==> src/rtl/aes_pkg.sv <==
// ---------------------------------------------------------------------------
// aes_pkg
// Shared definitions for the AES encryption request scheduler: scheduler
// FSM state encoding and the default latency of the external AES pipeline.
// ---------------------------------------------------------------------------
package aes_pkg;

    // Clock cycles from aes_enable=1 to the matching aes_out being valid.
    localparam int AES_LATENCY_DEFAULT = 12;

    // Scheduler FSM state encoding.
    typedef logic [1:0] state_t;
    localparam logic [1:0] ST_RUN   = 2'd0;
    localparam logic [1:0] ST_DRAIN = 2'd1;
    localparam logic [1:0] ST_DONE  = 2'd2;

endpackage

==> src/rtl/aes_result_fifo.sv <==
// ---------------------------------------------------------------------------
// aes_result_fifo
// First-word-fall-through result FIFO. The head entry is always presented on
// head_data; pop removes it. Push and pop in the same cycle are lossless at
// every fill level, including empty (pop ignored) and full (write lands in
// the slot being freed).
//
// Ports
//   clk        rising-edge clock
//   rst        synchronous active-high reset (pointers and count only)
//   push       write push_data this cycle
//   push_data  entry to store
//   pop        remove the head entry (ignored when empty)
//   head_data  current head entry
//   count      number of stored entries (0..DEPTH)
// ---------------------------------------------------------------------------
module aes_result_fifo #(
    parameter int WIDTH = 129,
    parameter int DEPTH = 16
) (
    input  logic                       clk,
    input  logic                       rst,
    input  logic                       push,
    input  logic [WIDTH-1:0]           push_data,
    input  logic                       pop,
    output logic [WIDTH-1:0]           head_data,
    output logic [$clog2(DEPTH+1)-1:0] count
);

    localparam int PTR_W = $clog2(DEPTH);
    localparam int CNT_W = $clog2(DEPTH + 1);

    logic [WIDTH-1:0] mem [DEPTH];
    logic [PTR_W-1:0] wr_ptr;
    logic [PTR_W-1:0] rd_ptr;
    logic             empty;
    logic             full;
    logic             do_push;
    logic             do_pop;

    assign empty     = (count == '0);
    assign full      = (count == CNT_W'(DEPTH));
    assign do_pop    = pop && !empty;
    // When full, a concurrent pop frees the slot the write pointer sits on.
    assign do_push   = push && (!full || do_pop);
    assign head_data = mem[rd_ptr];

    always_ff @(posedge clk) begin
        if (do_push) begin
            mem[wr_ptr] <= push_data;
        end
    end

    // DEPTH is a power of two, so pointers wrap by natural overflow.
    always_ff @(posedge clk) begin
        if (rst) begin
            wr_ptr <= '0;
            rd_ptr <= '0;
            count  <= '0;
        end else begin
            if (do_push) begin
                wr_ptr <= wr_ptr + PTR_W'(1);
            end
            if (do_pop) begin
                rd_ptr <= rd_ptr + PTR_W'(1);
            end
            case ({do_push, do_pop})
                2'b10:   count <= count + CNT_W'(1);
                2'b01:   count <= count - CNT_W'(1);
                default: count <= count;
            endcase
        end
    end

    // The issuing side's credit accounting must make this unreachable.
    no_overflow: assert property (@(posedge clk) disable iff (rst)
                                  !(push && full && !pop));

endmodule

==> src/rtl/aes_enc_scheduler.sv <==
// ---------------------------------------------------------------------------
// aes_enc_scheduler
// Shares one fixed-latency, non-stallable AES encryption pipeline between two
// requesters. Round-robin arbitration, registered issue into the pipeline, a
// tag shift register that follows each block through the pipeline, and a
// result FIFO that returns ciphertexts in issue order with the originating
// requester id. A credit rule (blocks in flight + FIFO entries < FIFO_DEPTH)
// guarantees every returning block has a FIFO slot. flush stops issue, waits
// for everything to drain and pulses flush_done.
//
// Ports
//   clk, rst                 clock, synchronous active-high reset
//   req0_* / req1_*          valid/ready request channels with data and key
//   aes_in, aes_key          registered block/key into the AES pipeline
//   aes_enable               pipeline slot carries a valid block (1 cycle)
//   aes_out                  pipeline ciphertext, AES_LATENCY after enable
//   rsp_valid/ready/data/id  result channel (first-word-fall-through)
//   flush, flush_done        drain request and single-cycle completion pulse
//
// FSM
//   state    | meaning
//   ---------+----------------------------------------------------------
//   RUN      | normal operation, grants allowed under the credit rule
//   DRAIN    | no grants; wait for pipeline and FIFO to empty
//   DONE     | flush_done pulse for one cycle, then back to RUN
// ---------------------------------------------------------------------------
module aes_enc_scheduler
    import aes_pkg::*;
#(
    parameter int BLOCK_LENGTH = 128,
    parameter int AES_LATENCY  = AES_LATENCY_DEFAULT,
    parameter int FIFO_DEPTH   = 16
) (
    input  logic                    clk,
    input  logic                    rst,
    input  logic                    req0_valid,
    output logic                    req0_ready,
    input  logic [BLOCK_LENGTH-1:0] req0_data,
    input  logic [BLOCK_LENGTH-1:0] req0_key,
    input  logic                    req1_valid,
    output logic                    req1_ready,
    input  logic [BLOCK_LENGTH-1:0] req1_data,
    input  logic [BLOCK_LENGTH-1:0] req1_key,
    output logic [BLOCK_LENGTH-1:0] aes_in,
    output logic [BLOCK_LENGTH-1:0] aes_key,
    output logic                    aes_enable,
    input  logic [BLOCK_LENGTH-1:0] aes_out,
    output logic                    rsp_valid,
    input  logic                    rsp_ready,
    output logic [BLOCK_LENGTH-1:0] rsp_data,
    output logic                    rsp_id,
    input  logic                    flush,
    output logic                    flush_done
);

    localparam int IF_W  = $clog2(AES_LATENCY + 1);
    localparam int CNT_W = $clog2(FIFO_DEPTH + 1);
    localparam int OCC_W = CNT_W + 2;

    state_t                   state;
    state_t                   state_nxt;
    logic                     last_grant;
    logic                     gnt_valid;
    logic                     gnt_id;
    logic                     issue_ok;
    logic                     issue;
    logic                     issue_id;
    logic [AES_LATENCY-1:0]   tag_valid;
    logic [AES_LATENCY-1:0]   tag_id;
    logic                     retire;
    logic [IF_W-1:0]          in_flight;
    logic [CNT_W-1:0]         fifo_count;
    logic [BLOCK_LENGTH:0]    fifo_head;
    logic [OCC_W-1:0]         occupancy;
    logic                     drained;
    logic                     pop;

    // Arbitration: on contention grant the requester not granted last.
    always_comb begin
        gnt_valid = 1'b0;
        gnt_id    = 1'b0;
        if (req0_valid && req1_valid) begin
            gnt_valid = 1'b1;
            gnt_id    = ~last_grant;
        end else if (req0_valid) begin
            gnt_valid = 1'b1;
            gnt_id    = 1'b0;
        end else if (req1_valid) begin
            gnt_valid = 1'b1;
            gnt_id    = 1'b1;
        end
    end

    // The block sitting in the issue register has no tag yet, so it is
    // counted separately from in_flight when checking credit.
    assign occupancy = OCC_W'(in_flight) + OCC_W'(aes_enable) + OCC_W'(fifo_count);
    assign issue_ok  = !rst && (state == ST_RUN) && !flush &&
                       (occupancy < OCC_W'(FIFO_DEPTH));

    assign req0_ready = issue_ok && gnt_valid && !gnt_id;
    assign req1_ready = issue_ok && gnt_valid &&  gnt_id;
    assign issue      = req0_ready || req1_ready;

    always_ff @(posedge clk) begin
        if (rst) begin
            aes_enable <= 1'b0;
            aes_in     <= '0;
            aes_key    <= '0;
            issue_id   <= 1'b0;
            last_grant <= 1'b1;
        end else begin
            aes_enable <= issue;
            if (issue) begin
                aes_in     <= gnt_id ? req1_data : req0_data;
                aes_key    <= gnt_id ? req1_key  : req0_key;
                issue_id   <= gnt_id;
                last_grant <= gnt_id;
            end
        end
    end

    // Tags enter from the issue register, so the tail lines up with aes_out
    // exactly AES_LATENCY cycles after aes_enable.
    assign retire = tag_valid[AES_LATENCY-1];

    always_ff @(posedge clk) begin
        if (rst) begin
            tag_valid <= '0;
            tag_id    <= '0;
            in_flight <= '0;
        end else begin
            tag_valid <= {tag_valid[AES_LATENCY-2:0], aes_enable};
            tag_id    <= {tag_id[AES_LATENCY-2:0], issue_id};
            case ({aes_enable, retire})
                2'b10:   in_flight <= in_flight + IF_W'(1);
                2'b01:   in_flight <= in_flight - IF_W'(1);
                default: in_flight <= in_flight;
            endcase
        end
    end

    assign drained = (in_flight == '0) && !aes_enable && (fifo_count == '0);

    always_comb begin
        state_nxt = state;
        case (state)
            ST_RUN:   if (flush)   state_nxt = ST_DRAIN;
            ST_DRAIN: if (drained) state_nxt = ST_DONE;
            ST_DONE:               state_nxt = ST_RUN;
            default:               state_nxt = ST_RUN;
        endcase
    end

    always_ff @(posedge clk) begin
        if (rst) begin
            state <= ST_RUN;
        end else begin
            state <= state_nxt;
        end
    end

    assign flush_done = !rst && (state == ST_DONE);

    assign rsp_valid = !rst && (fifo_count != '0);
    assign pop       = rsp_valid && rsp_ready;
    assign rsp_data  = fifo_head[BLOCK_LENGTH-1:0];
    assign rsp_id    = fifo_head[BLOCK_LENGTH];

    aes_result_fifo #(
        .WIDTH (BLOCK_LENGTH + 1),
        .DEPTH (FIFO_DEPTH)
    ) u_fifo (
        .clk       (clk),
        .rst       (rst),
        .push      (retire),
        .push_data ({tag_id[AES_LATENCY-1], aes_out}),
        .pop       (pop),
        .head_data (fifo_head),
        .count     (fifo_count)
    );

endmodule

==> config.mk <==
export PLATFORM = asap7
export DESIGN_NAME = aes_enc_scheduler
export DESIGN_NICKNAME = d
export VERILOG_FILES = /design/src/rtl/aes_pkg.sv /design/src/rtl/aes_result_fifo.sv /design/src/rtl/aes_enc_scheduler.sv
export SDC_FILE = /design/constraint.sdc
export NUM_CORES = 2
export LEC_CHECK = 0
export BUFFER_PORTS_ARGS = -buffer_cell BUFx2_ASAP7_75t_R
export CELL_PAD_IN_SITES_DETAIL_PLACEMENT = 2
export CELL_PAD_IN_SITES_GLOBAL_PLACEMENT = 2
export CORE_ASPECT_RATIO = 2
export CORE_MARGIN = 1
export CORE_UTILIZATION = 35
export CORNER = BC
export DETAILED_ROUTE_END_ITERATION = 12
export GPL_TIMING_DRIVEN = 0
export PLACE_DENSITY = 0.8
export SYNTH_ARGS = -nofsm -noshare
export SYNTH_HDL_FRONTEND = slang
export SYNTH_HIERARCHICAL = 1
export SYNTH_MINIMUM_KEEP_SIZE = 0
export SYNTH_SLANG_ARGS = --single-unit
==> constraint.sdc <==
# times in ps, capacitances in fF
create_clock -name clk -period 415 [get_ports clk]
set_input_delay 20.75 -clock clk [delete_from_list [all_inputs] [get_ports clk]]
set_output_delay 20.75 -clock clk [all_outputs]
set_load 0.5 [all_outputs]
==> implementation parameters <==
Parameter                              Value

Run status
  Status ... finished, final reports clean

Clock tree
  Root cell of the clock tree ... BUFx24
  Largest buffer count on any clock path ... 3
  # clock sinks ... 2370
  H-tree level count ... 3
  Worst skew pair latency ... 114 ps
  Clock edge transition at the registers on the reported setup and hold paths ... 32 ps
  Cts bufs inserted ... 110
  TritonCTS clock tree ... built

Synth
  Primary FF master, synth ... DFFHQNx1
  Leading area contributor after synthesis ... DFFHQNx1
  Total number of yosys warnings ... 33
  Syn_nets ... 13250
  Mean cell area of the mapped netlist ... 0.1291 µm²
  Post-synthesis simple-gate area fraction ... 20.19%
  Count of mapped cells out of synthesis ... 12600
  Fraction of the yosys area taken by sequential cells ... 42.47%
  Compound-Gate Fraction of Synth Area ... 27.80%
  Combinational family with the most area after synthesis ... compound AO/OA/AOI/OAI gates
  Parity-gate share of the synthesized area counting xor and xnor cells ... 0.08871%
  Post-Synthesis Cell Area ... 0.001627 mm²
  Post-synthesis async set-or-reset flop share ... 0%
  Yosys reg bits ... 2370
  Biggest area contributors in the synthesized netlist ... DFFHQNx1 (42%), AO21x1 (12%), NOR2x1 (9.9%), OA211x2 (7.2%), NAND2x1 (4.8%)
  Number of distinct library cell variants in the gate-level netlist after synthesis ... 42
  Portion of synthesized cell area occupied by the leading cell type ... 42.47%
  Adder-cell area share of the yosys netlist ... 0.03763%

Timing
  RSZ-0062 raised after global routing ... yes
  Number of endpoints failing setup at the final stage ... 0
  Final worst clock skew ... 18.18 ps
  Aggregate negative setup slack ... 0 ps
  Final count of pins violating max slew ... 0
  Upper clock frequency limit ... 2413 MHz
  Tightest slew margin relative to the limit ... 39.80%
  Fin crit period ... 414.5 ps
  Crit share post-route ... 99.87%
  Worst Slack Setup Final ... 0.5426 ps
  Worst Tran Pin Value ... 192.6 ps
  Number of hold violations in the final report ... 0

Min path
  Hold WC Path Type ... input port to flop
  Start point of the worst hold path ... req0_data[122]

Worst setup path
  Required time at the worst-slack endpoint ... 394 ps
  Dominant cell type by count on the critical path ... BUFx2
  Arrival time at the worst endpoint ... 394 ps
  Crit path capture type ... output pin
  Setup CP Type ... flop to output pin
  Highest fanout seen on the critical path ... 10
  Type of element launching the critical path ... flop
  Slowest cell on crit path ... DFFHQNx2
  Launch instance of the worst register-to-register path ... u_fifo/count[1]
  Worst path cell trace ... BUFx2, BUFx3, OA211x2, OR3x1, AOI21x1, NOR2x1, BUFx2
  Longest individual stage delay on the worst path ... 54 ps

Placement
  Dpl ws ... -23.11 ps
  HPWL reported at the end of detailed placement ... 57860 µm
  Buffers on Ports ... 1035
  Placer congestion estimate ... 0.7775

Final layout
  # nets final ... 18010
  Share of cells above drive strength 1 ... 47.53%
  Synthesis-to-layout area growth ... 27.08%
  Number of inserted diodes ... 0

Route
  Average detailed-routed wire length per instance ... 4.844 µm
  Number of search-and-repair iterations in the first detailed-routing pass ... 6
  Via count ... 155500
  Post-route DRC ... 0
  Remaining antenna violation count after routing ... 0
  Mean number of vias per cell ... 8.480
  Total wirelength of the detailed-routed design ... 88840 µm
  Number of DRC markers in iteration 0 ... 2915

Power
  Peak supply drop ... 6.833 mV
  Static power due to leakage ... 1.444 µW
  Power after layout ... 19940 µW
  Power per cell area ... 9644 mW/mm²

Floorplan
  Starting Density ... 35.14%
  Die width ... 50.21 µm
  FP Rows ... 356
  Std-Cell Core Area ... 0.004630 mm²
  Die Area ... 0.004942 mm²
  Io pins ... 1036
  Height of the die ... 98.42 µm

Job
  Total of max-cap violations ... 0

GRT
  Global-route total usage across every layer ... 19.41%
  GRT overflow ... 0
  First-pass GRT wire length ... 108700 µm
  Number of global-route vias before repair ... 136300
  Largest net degree at the start of global routing ... 29
layer usage:
layer  routed length (µm)  global-route usage [%]  up-vias
M7                    232                   1.209        -
M6                     51                  0.1657       51
M5                   8024                   10.29       63
M4                   8462                   5.527     2176
M3                  47060                   45.06    11870
M2                  25010                   32.08    89810
M1                      -                       -    51540
state kept, by name (all words and copies together) (netlist names), named ones only:
| name | count |
|---|---|
| tag_id | 12 |
| u_fifo/rd_ptr | 4 |
| last_grant | 1 |
| tag_valid | 12 |
| in_flight | 4 |
| issue_id | 1 |
| aes_key | 128 |
| aes_in | 128 |
| u_fifo/wr_ptr | 4 |
| aes_enable | 1 |
| state | 2 |
| u_fifo/mem | 2064 |
| u_fifo/count | 5 |
kinds of logic (layout without fill, tap and decap cells):
family | count (synthesis) | count (layout)
AO/OA/AOI/OAI | 4260 | 4260
XOR/XNOR | 9 | 9
adder cells (fa/ha/maj) | 3 | 3
buffers and inverters | 2215 | 7061
flip-flops | 2370 | 2370
AND/OR/NAND/NOR | 3744 | 3744
layout make-up:
class / count / area, µm²
clock inverter: 37 / 6.546
fill: 29930 / 2562
buffer: 1199 / 118.6
clock buffer: 162 / 58.00
timing repair buffer: 4648 / 339.6
sequential: 2370 / 691.1
multi-input combinational: 8016 / 783.3
inverter: 1015 / 44.54
tap: 891 / 25.98
stage by stage:
step | utilization, % | instance area, µm² | cells | hold slack, ps
after floorplan | - | 1627 | 12600 | 18.64
after global placement | 37.33 | 1729 | 14530 | 33.13
after detailed placement | 37.33 | 1729 | 14530 | 33.31
after CTS | 43.61 | 2019 | 17690 | -83.73
after global routing | 44.66 | 2068 | 18340 | -0.4873
final | 44.66 | 2068 | 18340 | 5.337
critical path, delay by kind of cell, from the launching register on:
kind,cells,cell delay (ps)
and+or+nand+nor,2,48
DFF,1,54
AOI/OAI and AO/OA,2,62
buffers and inverters,3,90
synth_stat cells, drive strengths merged (12+ instances only):
| master | number |
|---|---|
| AO21 | 2531 |
| DFFHQN | 2370 |
| NOR2 | 1846 |
| BUF | 1200 |
| INV | 1015 |
| OA211 | 1011 |
| NAND2 | 903 |
| AND2 | 322 |
| OR2 | 287 |
| OA21 | 279 |
| OR3 | 265 |
| AOI221 | 257 |
| AND3 | 100 |
| OAI22 | 97 |
| AOI211 | 31 |
| AOI21 | 17 |
| OAI21 | 15 |
| AND4 | 13 |
| OA221 | 12 |
timing repair:
action | 4_1_cts | 5_1_grt
hold endpoints to repair | 2367 | 232
setup endpoints to repair | 167 | 310
hold buffers | 2950 | 637
resized for setup | 425 | 36
pin swaps | 8 | 4
cloned | 5 | 3
setup buffers | 8 | 10
final timing paths:
kind | endpoint | slack [ps] | depth (start not counted)
worst max-delay path | rsp_data[65] | 0.5 | 7
worst min-delay path | aes_in[122] | 5 | 9
worst max register to register | u_fifo/mem[10][37] | 0.6 | 13
worst min register to register | tag_id[9] | 31 | 1
where the power goes:
part	total (µW)	switching [µW]	internal, µW
clock	7650	3340	4300
sequential	9340	309	9040
combinational	2950	1310	1640
total	19900	4960	15000
placed cells by master, fill, tap and decap left out, types with 4 or more instances in the layout:
master	count
XNOR2x2	8
OA21x2	279
NAND2x1	902
INVx2	8
DFFHQNx1	2367
AND3x1	100
AND2x2	315
OA221x2	12
AND4x1	12
INVx3	16
AOI21x1	17
BUFx12f	51
BUFx24	117
INVx1	1006
AO21x1	2229
BUFx6f	194
AOI211x1	31
AND2x4	7
AO21x2	302
BUFx12	18
NOR2x1	1843
INVx6	4
BUFx2	5219
AOI221x1	257
BUFx4f	86
OAI22x1	97
OA211x2	1011
BUFx3	318
OR3x1	265
OAI21x1	15
OR2x2	287
INVx5	8
OA22x2	5
No activity file was read; power rests on OpenSTA's default activity.
